**src/rtl/sm4_pkg.sv**
```systemverilog
// Shared SM4 definitions: FK/CK constants, S-box and key-schedule FSM encoding.
// Used by both the key schedule and the encryption rounds so there is one S-box.
package sm4_pkg;

    localparam int unsigned WORD_W = 32;
    localparam int unsigned KEY_W  = 128;
    localparam int unsigned ROUNDS = 32;
    localparam int unsigned CNT_W  = 5;

    localparam logic [1:0] ST_IDLE = 2'd0;
    localparam logic [1:0] ST_RUN  = 2'd1;
    localparam logic [1:0] ST_DONE = 2'd2;

    // FK0 occupies the top word so it lines up with MK0 = key[127:96]
    localparam logic [KEY_W-1:0] FK = 128'hA3B1BAC6_56AA3350_677D9197_B27022DC;

    localparam logic [7:0] SBOX_TBL [256] = '{
        8'hd6, 8'h90, 8'he9, 8'hfe, 8'hcc, 8'he1, 8'h3d, 8'hb7, 8'h16, 8'hb6, 8'h14, 8'hc2, 8'h28, 8'hfb, 8'h2c, 8'h05,
        8'h2b, 8'h67, 8'h9a, 8'h76, 8'h2a, 8'hbe, 8'h04, 8'hc3, 8'haa, 8'h44, 8'h13, 8'h26, 8'h49, 8'h86, 8'h06, 8'h99,
        8'h9c, 8'h42, 8'h50, 8'hf4, 8'h91, 8'hef, 8'h98, 8'h7a, 8'h33, 8'h54, 8'h0b, 8'h43, 8'hed, 8'hcf, 8'hac, 8'h62,
        8'he4, 8'hb3, 8'h1c, 8'ha9, 8'hc9, 8'h08, 8'he8, 8'h95, 8'h80, 8'hdf, 8'h94, 8'hfa, 8'h75, 8'h8f, 8'h3f, 8'ha6,
        8'h47, 8'h07, 8'ha7, 8'hfc, 8'hf3, 8'h73, 8'h17, 8'hba, 8'h83, 8'h59, 8'h3c, 8'h19, 8'he6, 8'h85, 8'h4f, 8'ha8,
        8'h68, 8'h6b, 8'h81, 8'hb2, 8'h71, 8'h64, 8'hda, 8'h8b, 8'hf8, 8'heb, 8'h0f, 8'h4b, 8'h70, 8'h56, 8'h9d, 8'h35,
        8'h1e, 8'h24, 8'h0e, 8'h5e, 8'h63, 8'h58, 8'hd1, 8'ha2, 8'h25, 8'h22, 8'h7c, 8'h3b, 8'h01, 8'h21, 8'h78, 8'h87,
        8'hd4, 8'h00, 8'h46, 8'h57, 8'h9f, 8'hd3, 8'h27, 8'h52, 8'h4c, 8'h36, 8'h02, 8'he7, 8'ha0, 8'hc4, 8'hc8, 8'h9e,
        8'hea, 8'hbf, 8'h8a, 8'hd2, 8'h40, 8'hc7, 8'h38, 8'hb5, 8'ha3, 8'hf7, 8'hf2, 8'hce, 8'hf9, 8'h61, 8'h15, 8'ha1,
        8'he0, 8'hae, 8'h5d, 8'ha4, 8'h9b, 8'h34, 8'h1a, 8'h55, 8'had, 8'h93, 8'h32, 8'h30, 8'hf5, 8'h8c, 8'hb1, 8'he3,
        8'h1d, 8'hf6, 8'he2, 8'h2e, 8'h82, 8'h66, 8'hca, 8'h60, 8'hc0, 8'h29, 8'h23, 8'hab, 8'h0d, 8'h53, 8'h4e, 8'h6f,
        8'hd5, 8'hdb, 8'h37, 8'h45, 8'hde, 8'hfd, 8'h8e, 8'h2f, 8'h03, 8'hff, 8'h6a, 8'h72, 8'h6d, 8'h6c, 8'h5b, 8'h51,
        8'h8d, 8'h1b, 8'haf, 8'h92, 8'hbb, 8'hdd, 8'hbc, 8'h7f, 8'h11, 8'hd9, 8'h5c, 8'h41, 8'h1f, 8'h10, 8'h5a, 8'hd8,
        8'h0a, 8'hc1, 8'h31, 8'h88, 8'ha5, 8'hcd, 8'h7b, 8'hbd, 8'h2d, 8'h74, 8'hd0, 8'h12, 8'hb8, 8'he5, 8'hb4, 8'hb0,
        8'h89, 8'h69, 8'h97, 8'h4a, 8'h0c, 8'h96, 8'h77, 8'h7e, 8'h65, 8'hb9, 8'hf1, 8'h09, 8'hc5, 8'h6e, 8'hc6, 8'h84,
        8'h18, 8'hf0, 8'h7d, 8'hec, 8'h3a, 8'hdc, 8'h4d, 8'h20, 8'h79, 8'hee, 8'h5f, 8'h3e, 8'hd7, 8'hcb, 8'h39, 8'h48
    };

    function automatic logic [7:0] sbox(input logic [7:0] x);
        return SBOX_TBL[x];
    endfunction

    // CK_i byte j (j = 0 is the most significant byte) = (4i + j) * 7 mod 256
    function automatic logic [WORD_W-1:0] ck(input logic [CNT_W-1:0] i);
        logic [WORD_W-1:0] w;
        w = '0;
        for (int j = 0; j < 4; j++) begin
            w[31-8*j -: 8] = 8'((int'(i) * 4 + j) * 7);
        end
        return w;
    endfunction

endpackage

```
**src/rtl/sm4_key_round.sv**
```systemverilog
// One SM4 key-expansion round: new = K0 ^ L'(tau(K1 ^ K2 ^ K3 ^ CK)).
module sm4_key_round
    import sm4_pkg::*;
(
    input  logic [WORD_W-1:0] k0_i,
    input  logic [WORD_W-1:0] k1_i,
    input  logic [WORD_W-1:0] k2_i,
    input  logic [WORD_W-1:0] k3_i,
    input  logic [WORD_W-1:0] ck_i,
    output logic [WORD_W-1:0] new_key_c
);

    logic [WORD_W-1:0] t;
    logic [WORD_W-1:0] b;

    always_comb begin
        t = k1_i ^ k2_i ^ k3_i ^ ck_i;
        b = {sbox(t[31:24]), sbox(t[23:16]), sbox(t[15:8]), sbox(t[7:0])};
        new_key_c = k0_i ^ b ^ {b[18:0], b[31:19]} ^ {b[8:0], b[31:9]};
    end

endmodule

```
**src/rtl/sm4_key_sched.sv**
```systemverilog
// Iterative SM4 key expansion: one round key per clock into a 32-entry bank,
// then key_exp_out holds high until the next start, disable or reset.
module sm4_key_sched
    import sm4_pkg::*;
(
    input  logic              clk,
    input  logic              rst,
    input  logic              sm4_enable,
    input  logic              key_start,
    input  logic [KEY_W-1:0]  key_in,
    output logic [WORD_W-1:0] rk_00, rk_01, rk_02, rk_03, rk_04, rk_05, rk_06, rk_07,
    output logic [WORD_W-1:0] rk_08, rk_09, rk_10, rk_11, rk_12, rk_13, rk_14, rk_15,
    output logic [WORD_W-1:0] rk_16, rk_17, rk_18, rk_19, rk_20, rk_21, rk_22, rk_23,
    output logic [WORD_W-1:0] rk_24, rk_25, rk_26, rk_27, rk_28, rk_29, rk_30, rk_31,
    output logic              key_exp_out,
    output logic              busy
);

    logic [1:0]        state_q, state_d;
    logic [CNT_W-1:0]  cnt_q, cnt_d;
    logic [KEY_W-1:0]  win_q, win_d;
    logic              key_exp_q, key_exp_d;
    logic              busy_q, busy_d;
    logic [WORD_W-1:0] rk_q [ROUNDS];
    logic [ROUNDS-1:0] rk_we;
    logic [WORD_W-1:0] ck_c;
    logic [WORD_W-1:0] new_key_c;

    assign ck_c = ck(cnt_q);

    sm4_key_round u_round (
        .k0_i      (win_q[127:96]),
        .k1_i      (win_q[95:64]),
        .k2_i      (win_q[63:32]),
        .k3_i      (win_q[31:0]),
        .ck_i      (ck_c),
        .new_key_c (new_key_c)
    );

    // Next-state: load on start, shift the window each RUN cycle, abort on disable
    always_comb begin
        state_d = state_q;
        cnt_d   = cnt_q;
        win_d   = win_q;
        rk_we   = '0;
        case (state_q)
            ST_IDLE: begin
                if (sm4_enable && key_start) begin
                    win_d   = key_in ^ FK;
                    cnt_d   = '0;
                    state_d = ST_RUN;
                end
            end
            ST_RUN: begin
                if (!sm4_enable) begin
                    state_d = ST_IDLE;
                end else begin
                    rk_we = ROUNDS'(1) << cnt_q;
                    win_d = {win_q[95:0], new_key_c};
                    cnt_d = cnt_q + CNT_W'(1);
                    if (cnt_q == CNT_W'(ROUNDS - 1)) begin
                        state_d = ST_DONE;
                    end
                end
            end
            ST_DONE: begin
                if (!sm4_enable) begin
                    state_d = ST_IDLE;
                end else if (key_start) begin
                    win_d   = key_in ^ FK;
                    cnt_d   = '0;
                    state_d = ST_RUN;
                end
            end
            default: state_d = ST_IDLE;
        endcase
        key_exp_d = (state_d == ST_DONE);
        busy_d    = (state_d == ST_RUN);
    end

    always_ff @(posedge clk) begin
        if (rst) begin
            state_q   <= ST_IDLE;
            cnt_q     <= '0;
            win_q     <= '0;
            key_exp_q <= 1'b0;
            busy_q    <= 1'b0;
            for (int i = 0; i < ROUNDS; i++) begin
                rk_q[i] <= '0;
            end
        end else begin
            state_q   <= state_d;
            cnt_q     <= cnt_d;
            win_q     <= win_d;
            key_exp_q <= key_exp_d;
            busy_q    <= busy_d;
            for (int i = 0; i < ROUNDS; i++) begin
                if (rk_we[i]) begin
                    rk_q[i] <= new_key_c;
                end
            end
        end
    end

    assign key_exp_out = key_exp_q;
    assign busy        = busy_q;

    assign rk_00 = rk_q[0];   assign rk_01 = rk_q[1];   assign rk_02 = rk_q[2];   assign rk_03 = rk_q[3];
    assign rk_04 = rk_q[4];   assign rk_05 = rk_q[5];   assign rk_06 = rk_q[6];   assign rk_07 = rk_q[7];
    assign rk_08 = rk_q[8];   assign rk_09 = rk_q[9];   assign rk_10 = rk_q[10];  assign rk_11 = rk_q[11];
    assign rk_12 = rk_q[12];  assign rk_13 = rk_q[13];  assign rk_14 = rk_q[14];  assign rk_15 = rk_q[15];
    assign rk_16 = rk_q[16];  assign rk_17 = rk_q[17];  assign rk_18 = rk_q[18];  assign rk_19 = rk_q[19];
    assign rk_20 = rk_q[20];  assign rk_21 = rk_q[21];  assign rk_22 = rk_q[22];  assign rk_23 = rk_q[23];
    assign rk_24 = rk_q[24];  assign rk_25 = rk_q[25];  assign rk_26 = rk_q[26];  assign rk_27 = rk_q[27];
    assign rk_28 = rk_q[28];  assign rk_29 = rk_q[29];  assign rk_30 = rk_q[30];  assign rk_31 = rk_q[31];

endmodule

```
**config.mk**
```make
export PLATFORM = ihp-sg13g2
export DESIGN_NAME = sm4_key_sched
export DESIGN_NICKNAME = d
export VERILOG_FILES = /design/src/rtl/sm4_pkg.sv /design/src/rtl/sm4_key_round.sv /design/src/rtl/sm4_key_sched.sv
export SDC_FILE = /design/constraint.sdc
export NUM_CORES = 2
export LEC_CHECK = 0
export BUFFER_PORTS_ARGS = -buffer_cell sg13g2_buf_2
export CAP_MARGIN = 20
export CORE_MARGIN = 24
export CORE_UTILIZATION = 50
export DETAILED_ROUTE_END_ITERATION = 8
export GPL_TIMING_DRIVEN = 1
export PLACE_DENSITY = 0.84
export SETUP_SLACK_MARGIN = 0.1
export SYNTH_ARGS = -nofsm -noshare
export SYNTH_HDL_FRONTEND = slang
export SYNTH_HIERARCHICAL = 1
export SYNTH_SLANG_ARGS = --single-unit
```
**constraint.sdc**
```tcl
create_clock -name clk -period 3.2 [get_ports clk]
set_input_delay 0.32 -clock clk [delete_from_list [all_inputs] [get_ports clk]]
set_output_delay 0.32 -clock clk [all_outputs]
set_load 0.02 [all_outputs]
```
Yosys cells after proc, flatten, opt, wreduce, memory -nomap -nowiden
Memory sizes are Yosys's and may differ from the RTL's.
Index checks and enable logic that the tools add are counted.
Widths: inputs -> output; s select.
Word-level totals
  register bits after elaboration: 137
  bits in writable memories: 1024
  memory bits (read-only): 8192
  output and inout port bits: 1026
  logic and storage cells: 235
  memories: 5
Memories
  (no name shown): depth 256, width 8, rd ports 1, clocked after memory_dff 0, write ports 0, line sm4_pkg.sv:37  | return SBOX_TBL[x];
  (no name shown): depth 256, width 8, rd ports 1, clocked after memory_dff 0, write ports 0, line sm4_pkg.sv:37
  (no name shown): depth 256, width 8, rd ports 1, clocked after memory_dff 0, write ports 0, line sm4_pkg.sv:37
  (no name shown): depth 256, width 8, rd ports 1, clocked after memory_dff 0, write ports 0, line sm4_pkg.sv:37
  rk_q: depth 32, width 32, rd ports 32, clocked after memory_dff 0, write ports 32, line sm4_key_sched.sv:24  | logic [WORD_W-1:0] rk_q [ROUNDS];
Operators by class
  add/sub/neg operators: 4
  $mul: 4
  order comparisons: 4
  equal/unequal tests: 9
  shift operators: 1
  muxes and demuxes: 156
  bitwise gates (word level): 43
  reductions and logical operators: 4
Operators with widths (number)
  $mux 32: 34
  $mux 128: 4
  $pmux 128 s3: 1
  $xor 32x32->32: 6
  $mux 1: 98
  $mux 8: 8
  $not 64->64: 1
  $ge 9x9->1 const B: 4
  $not 8->9: 4
  $or 1x1->1: 32
  $shl 1x5->32 const A: 1
  $mul 8x3->8 const B: 3
  $mux 5: 4
  $add 7x2->8 const B: 2
  $pmux 5 s3: 1
  $mux 2: 5
  $add 7x1->8 const B: 1
  $ne 2x2->1 const B: 4
  $mul 5x3->6 const B: 1
  $pmux 2 s3: 1
  $add 5x1->5 const B: 1
  $eq 5x5->1 const B: 1
  $reduce_and 5->1: 1
  $eq 2x1->1 const B: 2
  other kinds (4): 5

Depth between registers and ports, before layout
  depth after elaboration: 12
  mapped depth: 23
  depth with buffers taken out: 17

Cells and area by module
Netlist, hierarchy kept.
Modules (own cells, without submodules)
  sm4_key_sched: instances 1, cells each 4570, area each 98110.0 µm²
  sm4_key_round: instances 1, cells each 2670, area each 27344.3 µm²

Least setup slack after synthesis
No wires, ideal clock.
  kind: register to register
  from: register cnt_q[1]
  to: memory rk_q[3][22], in the netlist rk_q[0][118]
  library setup time: 0.128 ns
  arrival: 2.617 ns
  data required time: 3.072 ns
  setup slack: 0.454 ns
  stages on the path, launching flop included: 23
  path buffers: 7
  path through: dfrbpq_1 -> buf_8 -> buf_4 -> inv_1 -> or2_1 -> o21ai_1 -> xor2_1 -> xor2_1 -> xnor2_1 -> buf_1 -> buf_2 -> a21oi_1 -> a221oi_1 -> a21oi_1 -> or3_1 -> a22oi_1 -> buf_1 -> xor2_1 -> xnor2_1 -> nand2b_1 -> buf_1 -> buf_1 -> o21ai_1
RTL lines
  start: declaration: line sm4_key_sched.sv:20  | logic [CNT_W-1:0] cnt_q, cnt_d;
  start signal: assignment: line sm4_key_sched.sv:93  | cnt_q <= cnt_d;
  end: declaration: line sm4_key_sched.sv:24

==> report_table.html <==
<table>
<tr><th>Metric</th><th>Value</th></tr>
<tr><th colspan="2">Status</th></tr>
<tr><td>Outcome</td><td>finished, violations left</td></tr>
<tr><td>Failing checks</td><td>fanout limit, setup timing</td></tr>
<tr><th colspan="2">Setup path</th></tr>
<tr><td>Data arrival time of the critical path</td><td>about 3.7 ns</td></tr>
<tr><td>Cell at the slowest stage of the critical path</td><td>dfrbpq_2</td></tr>
<tr><td>Worst path bufs/invs</td><td>9</td></tr>
<tr><td>Critical path launch point type</td><td>flop</td></tr>
<tr><td>Critical-path cell list</td><td>buf_1, inv_4, a21oi_2, buf_1, mux2_1, xor2_1, xor2_1, buf_1, xnor2_1, buf_8, buf_2, nand2_2, a221oi_1, o21ai_1, o21ai_1, nor4_2, buf_2, buf_8, xnor2_1, xnor2_1, nand2b_2, buf_8, o21ai_1</td></tr>
<tr><td>Crit path largest cell delay</td><td>approximately 0.23 ns</td></tr>
<tr><td>Worst setup path class</td><td>reg2reg</td></tr>
<tr><td>Critical path peak fanout</td><td>6</td></tr>
<tr><td>Cell family with most CP delay</td><td>buffers and inverters</td></tr>
<tr><td>Worst Path Required</td><td>roughly 3.4 ns</td></tr>
<tr><td>Setup crit end kind</td><td>flop</td></tr>
<tr><th colspan="2">Routing</th></tr>
<tr><td>Drt pass-1 iters</td><td>6</td></tr>
<tr><td>Overall routed net length</td><td>478000 um</td></tr>
<tr><td>Routed vias</td><td>between 70000 and 80000</td></tr>
<tr><td>Remaining design rule violation count</td><td>0</td></tr>
<tr><td>Detailed Route Iter0 Violations</td><td>between 10000 and 15000</td></tr>
<tr><td>Routed Antenna Nets</td><td>0</td></tr>
<tr><td>Post-detailed-route wirelength per cell</td><td>43.6 um</td></tr>
<tr><td>Via/cell ratio</td><td>slightly above 7</td></tr>
<tr><th colspan="2">GRT</th></tr>
<tr><td>First-pass GRT wire length</td><td>approximately 630000 um</td></tr>
<tr><td>Maximum number of pins on one net before global-route repair</td><td>17</td></tr>
<tr><td>Overall fraction of global-route tracks in use</td><td>a little under a fifth</td></tr>
<tr><td>Number of antenna violations at the first check in global routing</td><td>0</td></tr>
<tr><td>Vias in the first global route</td><td>around 70000</td></tr>
<tr><td>GR Overflow Total</td><td>0</td></tr>
<tr><th colspan="2">Pwr</th></tr>
<tr><td>Cell area power density</td><td>between 400 and 500 nW/um^2</td></tr>
<tr><td>Leak</td><td>~6800 nW</td></tr>
<tr><td>Peak VDD IR</td><td>approximately 19 mV</td></tr>
<tr><th colspan="2">Floorplan</th></tr>
<tr><td>Number of top-level pins</td><td>approximately 1200</td></tr>
<tr><td>Floorplan row count</td><td>roughly 130</td></tr>
<tr><td>Height of the chip</td><td>approximately 550 um</td></tr>
<tr><td>Num tapcells</td><td>0</td></tr>
<tr><td>Starting utilization of the core area</td><td>approximately half</td></tr>
<tr><td>Floorplan die width</td><td>approximately 550 um</td></tr>
<tr><td>Die Area</td><td>between 300000 and 400000 um^2</td></tr>
<tr><td>Placeable core area</td><td>between 200000 and 250000 um^2</td></tr>
<tr><th colspan="2">Clock network</th></tr>
<tr><td>Number of buffers added by the clock tree synthesis step</td><td>about 190</td></tr>
<tr><td>Maximum level of the CTS H-tree</td><td>5</td></tr>
<tr><td>Clock-pin slew reported for the worst setup and hold paths after clock tree synthesis</td><td>0.03 ns</td></tr>
<tr><td>Buffers from clock root to sink, at most</td><td>4</td></tr>
<tr><td>Clock Tree Root</td><td>buf_16</td></tr>
<tr><td>Worst skew pair latency</td><td>0.45 ns</td></tr>
<tr><td>CTS tree</td><td>built</td></tr>
<tr><td>Clock sink count</td><td>roughly 1200</td></tr>
<tr><th colspan="2">STA</th></tr>
<tr><td>Final critical-path setup slack</td><td>-0.233 ns</td></tr>
<tr><td>Worst hold slack</td><td>between 0.1 and 0.15 ns</td></tr>
<tr><td>TNS Setup</td><td>-37.59 ns</td></tr>
<tr><td>Worst Tran Pin Value</td><td>about 0.75 ns</td></tr>
<tr><td>Setup violators final</td><td>around 690</td></tr>
<tr><td>RSZ-0062 raised after global routing</td><td>yes</td></tr>
<tr><td>Worst-case clock skew</td><td>0.0239 ns</td></tr>
<tr><td>Top achievable clock speed</td><td>roughly 290 MHz</td></tr>
<tr><td>Final critical-path required period</td><td>approximately 3.4 ns</td></tr>
<tr><td>Final worst path period share</td><td>107%</td></tr>
<tr><td>Final hold viol count</td><td>0</td></tr>
<tr><td>Relative slew margins</td><td>a little over two thirds</td></tr>
<tr><td>Final Max Slew Viols</td><td>0</td></tr>
<tr><td>Max-fanout violation count</td><td>1</td></tr>
<tr><th colspan="2">Cells and area</th></tr>
<tr><td>Syn-to-layout area delta</td><td>29.7%</td></tr>
<tr><td>Commonest non-fill, non-tap cells in the layout</td><td>1428 x buf_2, 1404 x buf_1, 1375 x o21ai_1, 1163 x tiehi, 1155 x dfrbpq_1</td></tr>
<tr><td>Fraction of final layout cells with drive strength greater than 1</td><td>a little over a fifth</td></tr>
<tr><td>Net total in the final layout</td><td>~11000</td></tr>
<tr><td>Commonest non-fill, non-tap cell in the layout</td><td>buf_2</td></tr>
<tr><th colspan="2">Synth</th></tr>
<tr><td>Syn Std Cell Area</td><td>125000 um^2</td></tr>
<tr><td>Leading register cell type out of synthesis</td><td>dfrbpq_1</td></tr>
<tr><td>Flip-flop and latch count after synthesis</td><td>around 1200</td></tr>
<tr><td>Post-synthesis cell count</td><td>7240</td></tr>
<tr><td>Average instance area after synthesis</td><td>17.3 um^2</td></tr>
<tr><td>Distinct cells, synth</td><td>39</td></tr>
<tr><td>Proportion of synthesized chip area in sequential cells</td><td>a little under half</td></tr>
<tr><td>Total of warnings raised by yosys</td><td>4</td></tr>
<tr><th colspan="2">Placement</th></tr>
<tr><td>IO buf count</td><td>~1200</td></tr>
<tr><td>Post-DP HPWL</td><td>around 350000 um</td></tr>
<tr><td>GPL Wtd Cong</td><td>between 0.7 and 0.8</td></tr>
<tr><th colspan="2">Job</th></tr>
<tr><td>Number of max-cap violations</td><td>0</td></tr>
<tr><th colspan="2">Worst hold path</th></tr>
<tr><td>Hold Crit Class</td><td>in2reg</td></tr>
</table>
-- final cells by class --
cell class              instances  area, um^2
diodes                          1        5.44
clock buffers                 209        9480
clock inverters                 1        5.44
fillers                     10920       85200
inverters                      13        76.2
multi-input cells            5096       52900
flip-flops and latches       1159       56800
tie cells                    1167        8470
repair buffers               3297       35000
-- cell usage after synthesis (100+ instances only) --
library cell	n	area, um^2
nor2_1	429	3110
buf_16	156	7080
a21oi_1	379	3440
nand3_1	202	1830
nand2_1	470	3410
o21ai_1	1375	12500
buf_1	322	2340
nor3_1	160	1450
nand2b_1	187	1700
buf_8	144	3400
xor2_1	100	1450
nand3b_1	963	12200
a22oi_1	160	1740
buf_2	232	2100
dfrbpq_1	1159	56800
buf_4	116	1680
a221oi_1	166	2410
xnor2_1	153	2220
-- path summary, 6_finish.rpt --
| kind | cells past startpoint | startpoint | endpoint | slack (ns) |
|---|---|---|---|---|
| hold reg to reg | 2 | rk_q[1][161]$_DFFE_PP_ | rk_q[1][161]$_DFFE_PP_ | 0.29 |
| hold / removal | 4 | key_in[44] | win_q[44]$_SDFFE_PP0P_ | 0.13 |
| setup reg to reg | 23 | cnt_q[0]$_SDFFE_PP0P_ | rk_q[1][467]$_DFFE_PP_ | -0.23 |
| setup / recovery | 23 | cnt_q[0]$_SDFFE_PP0P_ | rk_q[1][467]$_DFFE_PP_ | -0.23 |
-- registers in the layout (all words and copies together) (netlist names) --
register  count
busy          1
cnt_q         5
win_q       128
state_q       1
rk_q       1024
-- what timing repair did --
action	CTS	global route
cloned	0	0
gates resized for setup	137	561
hold endpoints to repair	9	0
hold buffers	9	0
pin swaps	103	338
endpoints found under the setup margin	1042	1053
setup buffers	91	203
-- worst register-to-register path, delay by kind of cell, from the launching register on --
kind	cells	stage delay (ns)
XOR/XNOR	5	0.87
flip-flops	1	0.23
multiplexers	1	0.13
AND/OR/NAND/NOR	3	0.35
AO/OA/AOI/OAI	5	0.63
buffers and inverters	9	1.02
-- report_power, final --
group          switching (W)  internal [W]  total (W)
logic                 0.0180        0.0152     0.0332
registers           0.000132        0.0199     0.0200
clock network        0.00501       0.00951     0.0145
-- cell families (layout without fill, tap and decap cells) --
| family | Yosys count | in the layout | share of synthesized area (%) |
|---|---|---|---|
| flops | 1159 | 1159 | 45.3 |
| other cells | 2 | 1168 | 0.0116 |
| buf+inv | 983 | 3520 | 13.3 |
| xor+xnor | 253 | 253 | 2.93 |
| compound gates | 2123 | 2123 | 16.4 |
| mux | 81 | 81 | 1.17 |
| simple gates | 2639 | 2639 | 20.9 |
-- stage by stage --
step	utilization, %	cell area [um^2]	setup WS [ns]	power [W]	std cells
floorplan	-	134000	0.454	0.0301	8405
global placement	58.6	145000	-0.582	0.0443	10427
detailed placement	58.6	145000	-0.697	0.0445	10429
CTS	63.1	157000	0.0785	0.0601	10739
global route	65.6	163000	-0.240	0.0692	10942
finish	65.6	163000	-0.233	0.0678	10943
-- layer usage --
metal   up-vias  routed length [um]  GRT usage [%]
Metal5        -               15700           1.31
Metal4     1161               70500           3.99
Metal3     8278              200000           29.2
Metal2    36592              192000           40.4
Metal1    32780                   -              -
Power figures use the tool's default switching activity.
